**src/rtl/datapath.sv**
```systemverilog
// Single-bus 32-bit CPU datapath slice: general registers R2/R4/R5, PC, IR, MAR, MDR, Y,
// a double-width Z and a two-operation ALU, all steered by an external control sequencer.
module datapath #(
   parameter int WIDTH = 32
) (
   input  logic                 Clock,
   input  logic                 Reset,
   input  logic                 PCout,
   input  logic                 Zlowout,
   input  logic                 MDRout,
   input  logic                 R2out,
   input  logic                 R4out,
   input  logic                 MARin,
   input  logic                 Zin,
   input  logic                 PCin,
   input  logic                 MDRin,
   input  logic                 IRin,
   input  logic                 Yin,
   input  logic                 IncPC,
   input  logic                 Read,
   input  logic                 AND,
   input  logic                 R5in,
   input  logic                 R2in,
   input  logic                 R4in,
   input  logic [WIDTH-1:0]     Mdatain,
   output logic [WIDTH-1:0]     BusMuxOut,
   output logic [WIDTH-1:0]     PC_q,
   output logic [WIDTH-1:0]     IR_q,
   output logic [WIDTH-1:0]     MAR_q,
   output logic [WIDTH-1:0]     MDR_q,
   output logic [WIDTH-1:0]     Y_q,
   output logic [WIDTH-1:0]     R2_q,
   output logic [WIDTH-1:0]     R4_q,
   output logic [WIDTH-1:0]     R5_q,
   output logic [2*WIDTH-1:0]   Z_q
);

   logic [2*WIDTH-1:0] aluResult;
   logic [WIDTH-1:0]   PC_d, IR_d, MAR_d, MDR_d, Y_d, R2_d, R4_d, R5_d;
   logic [2*WIDTH-1:0] Z_d;

   // Bus mux stands in for tri-state drivers; fixed priority resolves overlapping out selects.
   always_comb begin
      BusMuxOut = '0;
      if (Zlowout)
         BusMuxOut = Z_q[WIDTH-1:0];
      else if (MDRout)
         BusMuxOut = MDR_q;
      else if (PCout)
         BusMuxOut = PC_q;
      else if (R2out)
         BusMuxOut = R2_q;
      else if (R4out)
         BusMuxOut = R4_q;
   end

   // ALU upper half is always zero for the supported ops; the increment wraps at WIDTH bits.
   always_comb begin
      aluResult = '0;
      if (IncPC)
         aluResult = {{WIDTH{1'b0}}, BusMuxOut + {{(WIDTH-1){1'b0}}, 1'b1}};
      else if (AND)
         aluResult = {{WIDTH{1'b0}}, Y_q & BusMuxOut};
   end

   always_comb begin
      PC_d  = PC_q;
      IR_d  = IR_q;
      MAR_d = MAR_q;
      MDR_d = MDR_q;
      Y_d   = Y_q;
      R2_d  = R2_q;
      R4_d  = R4_q;
      R5_d  = R5_q;
      Z_d   = Z_q;
      if (PCin)  PC_d  = BusMuxOut;
      if (IRin)  IR_d  = BusMuxOut;
      if (MARin) MAR_d = BusMuxOut;
      if (MDRin) MDR_d = Read ? Mdatain : BusMuxOut;
      if (Yin)   Y_d   = BusMuxOut;
      if (R2in)  R2_d  = BusMuxOut;
      if (R4in)  R4_d  = BusMuxOut;
      if (R5in)  R5_d  = BusMuxOut;
      if (Zin)   Z_d   = aluResult;
   end

   always_ff @(posedge Clock) begin
      if (Reset) begin
         PC_q  <= '0;
         IR_q  <= '0;
         MAR_q <= '0;
         MDR_q <= '0;
         Y_q   <= '0;
         R2_q  <= '0;
         R4_q  <= '0;
         R5_q  <= '0;
         Z_q   <= '0;
      end else begin
         PC_q  <= PC_d;
         IR_q  <= IR_d;
         MAR_q <= MAR_d;
         MDR_q <= MDR_d;
         Y_q   <= Y_d;
         R2_q  <= R2_d;
         R4_q  <= R4_d;
         R5_q  <= R5_d;
         Z_q   <= Z_d;
      end
   end

endmodule

```
**config.mk**
```make
export PLATFORM = asap7
export DESIGN_NAME = datapath
export DESIGN_NICKNAME = d
export VERILOG_FILES = /design/src/rtl/datapath.sv
export SDC_FILE = /design/constraint.sdc
export NUM_CORES = 1
export LEC_CHECK = 0
export ABC_AREA = 1
export ABC_CLOCK_PERIOD_IN_PS = 330
export BUFFER_PORTS_ARGS = -buffer_cell BUFx2_ASAP7_75t_R
export CAP_MARGIN = 25
export CELL_PAD_IN_SITES_DETAIL_PLACEMENT = 1
export CELL_PAD_IN_SITES_GLOBAL_PLACEMENT = 2
export CORE_ASPECT_RATIO = 1.25
export CORE_MARGIN = 1.2
export CORE_UTILIZATION = 35
export CORNER = BC
export DETAILED_ROUTE_END_ITERATION = 10
export PLACE_DENSITY_LB_ADDON = 0.1
export SYNTH_ARGS = -nofsm -noshare
export SYNTH_HDL_FRONTEND = slang
export SYNTH_SLANG_ARGS = --single-unit
```
**constraint.sdc**
```tcl
# times in ps, capacitances in fF
create_clock -name Clock -period 330 [get_ports Clock]
set_clock_uncertainty 10 [all_clocks]
set_input_delay 33 -clock Clock [delete_from_list [all_inputs] [get_ports Clock]]
set_output_delay 33 -clock Clock [all_outputs]
set_load 5 [all_outputs]
```
==> results of run 1 <==
-- registers in the layout, summed over array words and instances, names as in the netlist --
name   count
R4_q      32
MAR_q     32
R2_q      32
Y_q       32
IR_q      32
Z_q       32
MDR_q     32
PC_q      32
R5_q      32
-- power groups by stage --
stage / clock network (mW) / logic [mW] / registers (mW)
3_3_place_gp: 0 / 1.02 / 1.53
3_5_place_dp: 0 / 1.02 / 1.53
2_1_floorplan: 0 / 0.787 / 1.52
4_1_cts: 1.10 / 1.05 / 1.50
6_report: 1.09 / 1.04 / 1.49
5_1_grt: 1.13 / 1.09 / 1.50
-- what timing repair did --
item,4_1_cts,5_1_grt
hold endpoints to repair,41,4
hold buffers,82,3
setup buffers,0,0
-- layout by cell type, fill, tap and decap left out, types with 6 or more instances in the layout --
master                  n
BUFx2_ASAP7_75t_R     456
INVx1_ASAP7_75t_R     384
AOI21x1_ASAP7_75t_R   372
AO21x1_ASAP7_75t_R    302
DFFHQNx1_ASAP7_75t_R  288
NAND2x1_ASAP7_75t_R   154
NOR2x1_ASAP7_75t_R    122
OAI21x1_ASAP7_75t_R   108
BUFx3_ASAP7_75t_R      62
OA21x2_ASAP7_75t_R     41
TIELOx1_ASAP7_75t_R    32
AND3x1_ASAP7_75t_R     31
NAND3x1_ASAP7_75t_R    17
NOR3x1_ASAP7_75t_R     16
BUFx16f_ASAP7_75t_R    14
BUFx6f_ASAP7_75t_R     14
INVx2_ASAP7_75t_R       9
AND2x2_ASAP7_75t_R      9
AOI221x1_ASAP7_75t_R    6
-- stage by stage --
step	setup WS [ps]	area [µm²]	util [%]
6_report	27.1	281	41.1
3_3_place_gp	25.0	268	39.2
3_5_place_dp	23.3	268	39.2
2_1_floorplan	57.8	243	-
4_1_cts	27.9	281	41.1
5_1_grt	20.3	281	41.1
-- area by class of cell --
| class | count | area share, % |
|---|---|---|
| tap | 216 | 2.24 |
| tie | 32 | 0.498 |
| timing repair buffer | 531 | 14.5 |
| inverter | 397 | 6.30 |
| multi-input combinational | 1199 | 44.1 |
| sequential | 288 | 29.9 |
| clock buffer | 24 | 2.36 |
| clock inverter | 5 | 0.166 |
-- worst reg2reg max path, stage delays in order (launching register included) --
cell	delay, ps
DFFHQNx1_ASAP7_75t_R	40
INVx1_ASAP7_75t_R	11
NAND2x1_ASAP7_75t_R	12
OAI21x1_ASAP7_75t_R	12
AOI21x1_ASAP7_75t_R	14
OAI21x1_ASAP7_75t_R	22
NAND2x1_ASAP7_75t_R	23
NOR2x2_ASAP7_75t_R	20
NAND2x2_ASAP7_75t_R	30
NOR2x2_ASAP7_75t_R	18
INVx2_ASAP7_75t_R	10
NAND2x1_ASAP7_75t_R	9
AO21x1_ASAP7_75t_R	20
AOI21x1_ASAP7_75t_R	10
-- final timing paths --
path / start / cells past startpoint / to
max: R2out / 10 / BusMuxOut[27]
min: Mdatain[20] / 6 / MDR_q[20]$_SDFFE_PP0P_
max reg2reg: R2_q[2]$_SDFFE_PP0P_ / 13 / Z_q[9]$_SDFFE_PP0P_
min reg2reg: R4_q[18]$_SDFFE_PP0P_ / 2 / R4_q[18]$_SDFFE_PP0P_
-- per-layer routing --
metal / global-route usage (%) / wire [µm] / vias up
M2: 25.6 / 3230 / 10800
M7: 0 / 0 / -
M3: 25.8 / 4210 / 915
M4: 2.94 / 549 / 231
M6: 0 / 0 / 0
M5: 1.81 / 216 / 0
M1: - / - / 7302
-- logic make-up after synthesis --
group / count (synthesis) / synth area share (%)
compound gates: 831 / 36.4
buf+inv: 589 / 14.0
simple gates: 362 / 14.4
flops: 288 / 34.7
xor+xnor: 6 / 0.422
other cells: 1 / 0.0181
==> flow_summary.yaml, run 1 <==
outcome:
  status: "finished, final reports clean"
grt:
  globalRoute.totalOverflow: 0
  via_count_of_the_first_global_routing_pass: 18400
  total_routing_usage_reported_by_global_routing_pct: 11.7
  first_pass_grt_wire_length_um: 11800
  grt_start_max_net_pins: 82
layout:
  antenna-diode-count: 0
  layout.filler_cells: 4562
  area_grow_syn2layout_pct: 16.2
  seqCellArea_um2: 84.0
  multiInputGateArea_um2: 124
  fraction_of_final_layout_cells_sized_beyond_drive_strength_1_pct: 25.7
  finish.cell_count_without_fillers: 2692
  layout_nets: 2517
yosys:
  synth.cell_area_um2: 242
  post-synth-top-area-fraction_pct: 34.7
  synth_warnings: 1
  yosys_most_used_dff: "DFFHQNx1_ASAP7_75t_R"
  ys_top_cells_by_area: "DFFHQNx1_ASAP7_75t_R 35%, AOI21x1_ASAP7_75t_R 18%, AO21x1_ASAP7_75t_R 11%, INVx1_ASAP7_75t_R 7.0%, NAND2x1_ASAP7_75t_R 5.6%"
  synthTopCellsByCount: "387 x INVx1_ASAP7_75t_R, 372 x AOI21x1_ASAP7_75t_R, 302 x AO21x1_ASAP7_75t_R"
  synth.most_common_cell: "INVx1_ASAP7_75t_R"
  synth_top_cell_by_area: "DFFHQNx1_ASAP7_75t_R"
  post_synth_inst_count: 2077
  ys_seq_area_share_pct: 34.7
  avgSynthCellArea_um2: 0.116
  asyncSetResetFlopFracSynth_pct: 0
  synth.distinct_cells: 32
  ys_ff_latch: 288
sta:
  finalSetupViolCount: 0
  setup-tns-final_ps: 0
  maxSlewViolCount: 0
  period_minus_slack_ps: 303
  clock.fmax_mhz: 3300
  tightestPinTransition_ps: 231
  timing.hold.ws_ps: 3.76
  fin_crit_sh_pct: 91.8
  worst_slew_margin_rel_pct: 27.9
  finalHoldViolations: 0
  setup_repair_after_global_routing_missed_its_margin: "no"
critical_path:
  critPathLaunchType: "input pin"
  worstPathCellList: "BUFx2, BUFx6f, BUFx6f, NAND2x1, OAI21x1, OAI21x1, AOI21x1, BUFx3, INVx1, BUFx2"
  worst_path_max_delay_cell: "BUFx3_ASAP7_75t_R"
  worst_ep_required_time_ps: 287
  cp_num_buf_inv: 6
  worstSetupPathType: "input pin to primary output"
  critical_path_peak_fanout: 14
  path_delay_family: "buffers and inverters"
  critical_path.max_stage_delay_ps: 28
  regToRegSetupSlack_ps: 56
  endpoint_kind: "primary output"
  arrival_ps: 260
die:
  top_level_ports: 403
  die_outline_width_um: 25.9
  floorplan.die.height_um: 31.8
  rows: 108
  floorplan.core_area_um2: 683
  initial_core_util_pct: 35.4
  floorplan.die_area_um2: 823
clocking:
  cts.sink_count: 288
  cts_max_level: 1
  number_of_buffers_added_by_the_clock_tree_synthesis_step: 17
  clk_pin_slew_worst_paths_ps: 15
  clock_path_buffers: 3
  cts_tree: "done"
  clock_tree.root_cell: "BUFx8_ASAP7_75t_R"
  postCtsResizedCells: 0
  insertion_delay_ps: 69
drt:
  drt_drc_violations_left: 0
  detailed_router_iteration_count_before_antenna_repair: 4
  detailedRoute.firstIterationViolations: 254
  totalWireLength_um: 8200
  routedWlPerCell_um: 3.05
  route.detailed.vias_per_inst: 7.16
  drt.antenna.violating_nets: 0
  route.vias.total: 19300
pwr:
  power_switching_mw: 1.27
  power_per_cell_area_nw_per_um2: 12900
  combPwrFrac_pct: 28.8
  internal-power_mw: 2.35
  finalPower_mw: 3.62
  seq_power_share_pct: 41.2
  leak_pwr_nw: 147
  vdd_ir_drop_max_mv: 4.61
  net_sw_share_pct: 35.2
  power.share.clock_pct: 30.0
placement:
  hpwl_um: 6360
  placedCellCount: 2578
  globalplace.congestion: 0.572
  buffer_ports.inserted: 370
min_path:
  timing.hold.worst.class: "input pin to flip-flop"
flow_run:
  max_cap_viol_count: 0
No activity file was read; power rests on OpenSTA's default activity.
==> inputs of run 2 (changes only) <==
- ABC_AREA: 1 -> default
- CORE_MARGIN: 1.2 -> 1
- CORE_UTILIZATION: 35 -> 34
==> run 2 against run 1 <==
Setup slack worse by 6.3 ps; non-clock buffer count grew 18; cell area fell by 8.3%.
==> flow_summary.yaml, run 2 <==
yosys:
  synthTopCellsByCount: "333 x INVx1_ASAP7_75t_R, 288 x DFFHQNx1_ASAP7_75t_R, 282 x OA211x2_ASAP7_75t_R"
  synth_warnings: 1
  yosys_most_used_dff: "DFFHQNx1_ASAP7_75t_R"
  post_synth_inst_count: 1755
  ys_top_cells_by_area: "DFFHQNx1_ASAP7_75t_R 39%, OA211x2_ASAP7_75t_R 15%, NAND2x1_ASAP7_75t_R 11%, INVx1_ASAP7_75t_R 6.8%, BUFx2_ASAP7_75t_R 6.4%"
  ys_ff_latch: 288
  ys_seq_area_share_pct: 39.2
  synth_top_cell_by_area: "DFFHQNx1_ASAP7_75t_R"
  synth.most_common_cell: "INVx1_ASAP7_75t_R"
  synth.cell_area_um2: 214
  post-synth-top-area-fraction_pct: 39.2
  synth.distinct_cells: 41
  avgSynthCellArea_um2: 0.122
  asyncSetResetFlopFracSynth_pct: 0
critical_path:
  critPathLaunchType: "flip-flop"
  worst_ep_required_time_ps: 287
  regToRegSetupSlack_ps: 30
  worstReg2RegEnd: "Z_q[22]$_SDFFE_PP0P_"
  arrival_ps: 266
  endpoint_kind: "primary output"
  critical_path_peak_fanout: 15
  critical_path.reg2reg.startpoint: "R4_q[9]$_SDFFE_PP0P_"
  worstSetupPathType: "flip-flop to primary output"
  timing.critical_path.from: "R4_q[14]$_SDFFE_PP0P_"
  worst_r2r_path_depth: 9
  critPathCapture: "BusMuxOut[14]"
drt:
  routedWlPerCell_um: 3.22
  drt_drc_violations_left: 0
  detailed_router_iteration_count_before_antenna_repair: 5
  drt.antenna.violating_nets: 0
  totalWireLength_um: 7660
  route.detailed.vias_per_inst: 7.62
  detailedRoute.firstIterationViolations: 342
  route.vias.total: 18100
clocking:
  clock_path_buffers: 3
  insertion_delay_ps: 70
  cts_max_level: 1
  cts_post_setup_buffers_inserted: 0
  cts_tree: "done"
  cts.sink_count: 288
  clk_pin_slew_worst_paths_ps: 19
  postCtsResizedCells: 0
  clock_tree.root_cell: "BUFx8_ASAP7_75t_R"
  number_of_buffers_added_by_the_clock_tree_synthesis_step: 17
placement:
  hpwl_um: 5810
  buffer_ports.inserted: 370
  globalplace.congestion: 0.609
grt:
  via_count_of_the_first_global_routing_pass: 16900
  grt_start_max_net_pins: 72
  first_pass_grt_wire_length_um: 10800
  total_routing_usage_reported_by_global_routing_pct: 12.1
  globalRoute.totalOverflow: 0
layout:
  antenna-diode-count: 0
  fraction_of_final_layout_cells_sized_beyond_drive_strength_1_pct: 44.6
  layout_nets: 2211
  most-common-layout-cells: "448 x BUFx2_ASAP7_75t_R, 332 x INVx1_ASAP7_75t_R, 288 x DFFHQNx1_ASAP7_75t_R"
  layout_commonest_cell: "BUFx2_ASAP7_75t_R"
  area_grow_syn2layout_pct: 20.2
  final_util_pct: 41.4
sta:
  finalHoldViolations: 0
  tightestPinTransition_ps: 171
  worst_slew_margin_rel_pct: 46.7
  finalSetupViolCount: 0
  period_minus_slack_ps: 309
  setup_repair_after_global_routing_missed_its_margin: "no"
  maxSlewViolCount: 0
  timing.hold.ws_ps: 2.16
  clock.fmax_mhz: 3230
  setup-tns-final_ps: 0
  fin_crit_sh_pct: 93.7
die:
  die_outline_width_um: 24.5
  floorplan.die.height_um: 30.1
  floorplan.die_area_um2: 736
  floorplan.core_area_um2: 623
  rows: 103
  initial_core_util_pct: 34.4
  top_level_ports: 403
min_path:
  timing.hold.worst.class: "input pin to flip-flop"
outcome:
  status: "finished, final reports clean"
pwr:
  leak_pwr_nw: 151
  finalPower_mw: 3.63
  power_per_cell_area_nw_per_um2: 14100
  vdd_ir_drop_max_mv: 5.01
flow_run:
  max_cap_viol_count: 0
[run 2: worst min-delay path by stage]
stage                      startpoint                     end  slack, ps  cells after the start
5_1_grt                   Mdatain[20]  MDR_q[20]$_SDFFE_PP0P_        0.2                      5
6_report                  Mdatain[20]  MDR_q[20]$_SDFFE_PP0P_          2                      5
3_3_place_gp   MDR_q[20]$_SDFFE_PP0P_  MDR_q[20]$_SDFFE_PP0P_         32                      1
4_1_cts                   Mdatain[19]  MDR_q[19]$_SDFFE_PP0P_       0.06                      6
2_1_floorplan  MDR_q[20]$_SDFFE_PP0P_  MDR_q[20]$_SDFFE_PP0P_         30                      1
3_5_place_dp   MDR_q[20]$_SDFFE_PP0P_  MDR_q[20]$_SDFFE_PP0P_         32                      1
[run 2: cells by family after synthesis]
group           share of synthesized area (%)
buf+inv                                  13.6
other cells                            0.0204
xor+xnor                                 1.28
flops                                    39.2
compound gates                           27.8
simple gates                             18.1
[run 2: area by class of cell]
class                      count  area [µm²]
tap                          206        6.01
sequential                   288        84.0
inverter                     337        14.8
fill                        4052         365
multi-input combinational    935         101
clock buffer                  25        7.06
tie                           32        1.40
clock inverter                 5       0.758
timing repair buffer         549        42.6
[run 2: worst max-delay path, stage by stage (launching register included)]
cell and delay, ps:
DFFHQNx1_ASAP7_75t_R 46, OR3x1_ASAP7_75t_R 24, AO221x1_ASAP7_75t_R 22, AO22x1_ASAP7_75t_R 30, INVx1_ASAP7_75t_R 13, BUFx3_ASAP7_75t_R 27
BUFx2_ASAP7_75t_R 27
[run 2: what timing repair did]
item                                    in CTS  in global routing
hold endpoints to repair                    81                  0
hold buffers                                76                  0
endpoints found under the setup margin       0                  0
[run 2: metrics by stage]
stage	setup slack, ps	instance area, µm²	instances
2_1_floorplan	13.3	216	1786
3_3_place_gp	5.83	244	2271
3_5_place_dp	2.57	244	2271
4_1_cts	15.8	258	2377
5_1_grt	10.6	258	2377
6_report	20.8	258	2377
[run 2: report_power, final]
group | switching, mW | internal [mW] | total, mW
Combinational | 0.585 | 0.390 | 0.975
Clock | 0.524 | 0.619 | 1.14
Sequential | 0.0871 | 1.43 | 1.51
[run 2: layer usage]
metal | wire length (µm) | global-route usage, %
M3 | 3720 | 25.3
M6 | 0 | 0
M7 | 0 | 0
M5 | 249 | 2.41
M2 | 2960 | 26.7
M4 | 728 | 4.45
==> inputs of run 3 (changes only) <==
- PLACE_DENSITY: default -> 0.8
- PLACE_DENSITY_LB_ADDON: 0.1 -> default
==> run 3 against run 2 <==
Non-clock buffer count shrank 9; sequential cell count unchanged; critical path depth grew 1; setup slack improved by 0.76 ps; die area unchanged; worst hold slack better by 4.0 ps; sequential power about the same; cell area is 0.60% lower.
==> flow_summary.yaml, run 3 (synthesis results as in run 2) <==
critical_path:
  worst_ep_required_time_ps: 287
  endpoint_kind: "primary output"
  arrival_ps: 265
  critical_path_peak_fanout: 9
  critPathLaunchType: "flip-flop"
  worstSetupPathType: "flip-flop to primary output"
sta:
  maxSlewViolCount: 0
  worst_slew_margin_rel_pct: 44.3
  finalHoldViolations: 0
  setup_repair_after_global_routing_missed_its_margin: "no"
  fin_crit_sh_pct: 93.5
  tightestPinTransition_ps: 178
  timing.final.ws_setup_ps: 21.5
  setup-tns-final_ps: 0
  finalSetupViolCount: 0
  clock.fmax_mhz: 3240
  period_minus_slack_ps: 308
die:
  die_outline_width_um: 24.5
  floorplan.die.height_um: 30.1
  rows: 103
  initial_core_util_pct: 34.4
  floorplan.core_area_um2: 623
  floorplan.die_area_um2: 736
  top_level_ports: 403
clocking:
  cts_max_level: 1
  clock_tree.root_cell: "BUFx8_ASAP7_75t_R"
  cts_post_setup_buffers_inserted: 0
  number_of_buffers_added_by_the_clock_tree_synthesis_step: 18
  clock_path_buffers: 3
  cts_tree: "done"
  cts.sink_count: 288
  insertion_delay_ps: 68
  clk_pin_slew_worst_paths_ps: 14
pwr:
  leak_pwr_nw: 149
  vdd_ir_drop_max_mv: 5.27
  finalPower_mw: 3.56
  power_per_cell_area_nw_per_um2: 13900
drt:
  detailedRoute.firstIterationViolations: 441
  drt_drc_violations_left: 0
  totalWireLength_um: 7350
  drt.antenna.violating_nets: 0
  route.detailed.vias_per_inst: 7.62
  route.vias.total: 18000
  detailed_router_iteration_count_before_antenna_repair: 4
  routedWlPerCell_um: 3.10
placement:
  globalplace.congestion: 0.597
  buffer_ports.inserted: 370
  place_area_um2: 243
  placement.setup.worst_slack_ps: 1.01
  hpwl_um: 5570
layout:
  most-common-layout-cells: "450 x BUFx2_ASAP7_75t_R, 332 x INVx1_ASAP7_75t_R, 288 x DFFHQNx1_ASAP7_75t_R"
  area_grow_syn2layout_pct: 19.5
  fin_area_um2: 256
  layout_nets: 2203
  layout_commonest_cell: "BUFx2_ASAP7_75t_R"
  fraction_of_final_layout_cells_sized_beyond_drive_strength_1_pct: 44.4
  antenna-diode-count: 0
  final_util_pct: 41.1
outcome:
  status: "finished, final reports clean"
min_path:
  timing.hold.worst.class: "input pin to flip-flop"
grt:
  globalRoute.totalOverflow: 0
  total_routing_usage_reported_by_global_routing_pct: 11.5
  via_count_of_the_first_global_routing_pass: 16600
  grt_start_max_net_pins: 88
  first_pass_grt_wire_length_um: 10400
flow_run:
  max_cap_viol_count: 0
[run 3: changes by cell type in the layout (fill, tap and decap cells not counted), moves of 2 or more]
| cell | delta |
|---|---|
| BUFx2_ASAP7_75t_R | +2 |
| BUFx4f_ASAP7_75t_R | +2 |
| BUFx24_ASAP7_75t_R | -2 |
| BUFx16f_ASAP7_75t_R | +2 |
| BUFx12_ASAP7_75t_R | -2 |
| BUFx3_ASAP7_75t_R | -9 |
[run 3: through the flow]
step,hold WS (ps),cells
2_1_floorplan,30.2,1786
4_1_cts,0.0579,2368
5_1_grt,0.438,2369
6_report,6.16,2369
3_5_place_dp,32.0,2261
3_3_place_gp,31.9,2261
[run 3: cell type report]
class / instances / area, µm²
tie: 32 / 1.40
tap: 206 / 6.01
clock inverter: 5 / 0.467
multi-input combinational: 935 / 101
timing repair buffer: 540 / 41.7
inverter: 337 / 14.8
clock buffer: 26 / 6.66
fill: 4037 / 367
sequential: 288 / 84.0
[run 3: timing repair]
| item | CTS | global route |
|---|---|---|
| resized for setup | 0 | 0 |
| endpoints found under the hold margin | 82 | 1 |
| hold buffers | 76 | 1 |
[run 3: routing by layer]
metal | GRT usage, % | wire [µm] | part of all wire (%) | vias to the layer above
M1 | - | - | - | 6618
M2 | 26.2 | 2870 | 39 | 9998
M3 | 22.5 | 3360 | 46 | 1214
M4 | 5.27 | 873 | 12 | 208
M5 | 2.55 | 245 | 3.3 | 6
M6 | 0 | 0 | 0 | 2
M7 | 0 | 0 | 0 | -
[run 3: power breakdown]
group          switching (mW)  total (mW)  leakage, nW  internal, mW
logic                   0.582       0.967         96.3         0.385
clock network           0.506        1.07         6.88         0.568
registers              0.0876        1.52         46.3          1.43
total                    1.17        3.56          149          2.38
[run 3: worst paths after layout]
check | from | endpoint | slack, ps | cells after the start
hold reg to reg | MDR_q[22]$_SDFFE_PP0P_ | MDR_q[22]$_SDFFE_PP0P_ | 32 | 1
setup / recovery | R4_q[27]$_SDFFE_PP0P_ | BusMuxOut[27] | 22 | 7
hold / removal | Reset | MDR_q[22]$_SDFFE_PP0P_ | 6 | 4
setup reg to reg | PC_q[0]$_SDFFE_PP0P_ | Z_q[22]$_SDFFE_PP0P_ | 29 | 9
[run 3: worst max-delay path, stage by stage (launching register included)]
cell and delay, ps:
DFFHQNx1_ASAP7_75t_R 45, OR3x1_ASAP7_75t_R 24, AO221x1_ASAP7_75t_R 23, AO22x1_ASAP7_75t_R 24, BUFx3_ASAP7_75t_R 18, INVx1_ASAP7_75t_R 12
BUFx3_ASAP7_75t_R 21, BUFx2_ASAP7_75t_R 25
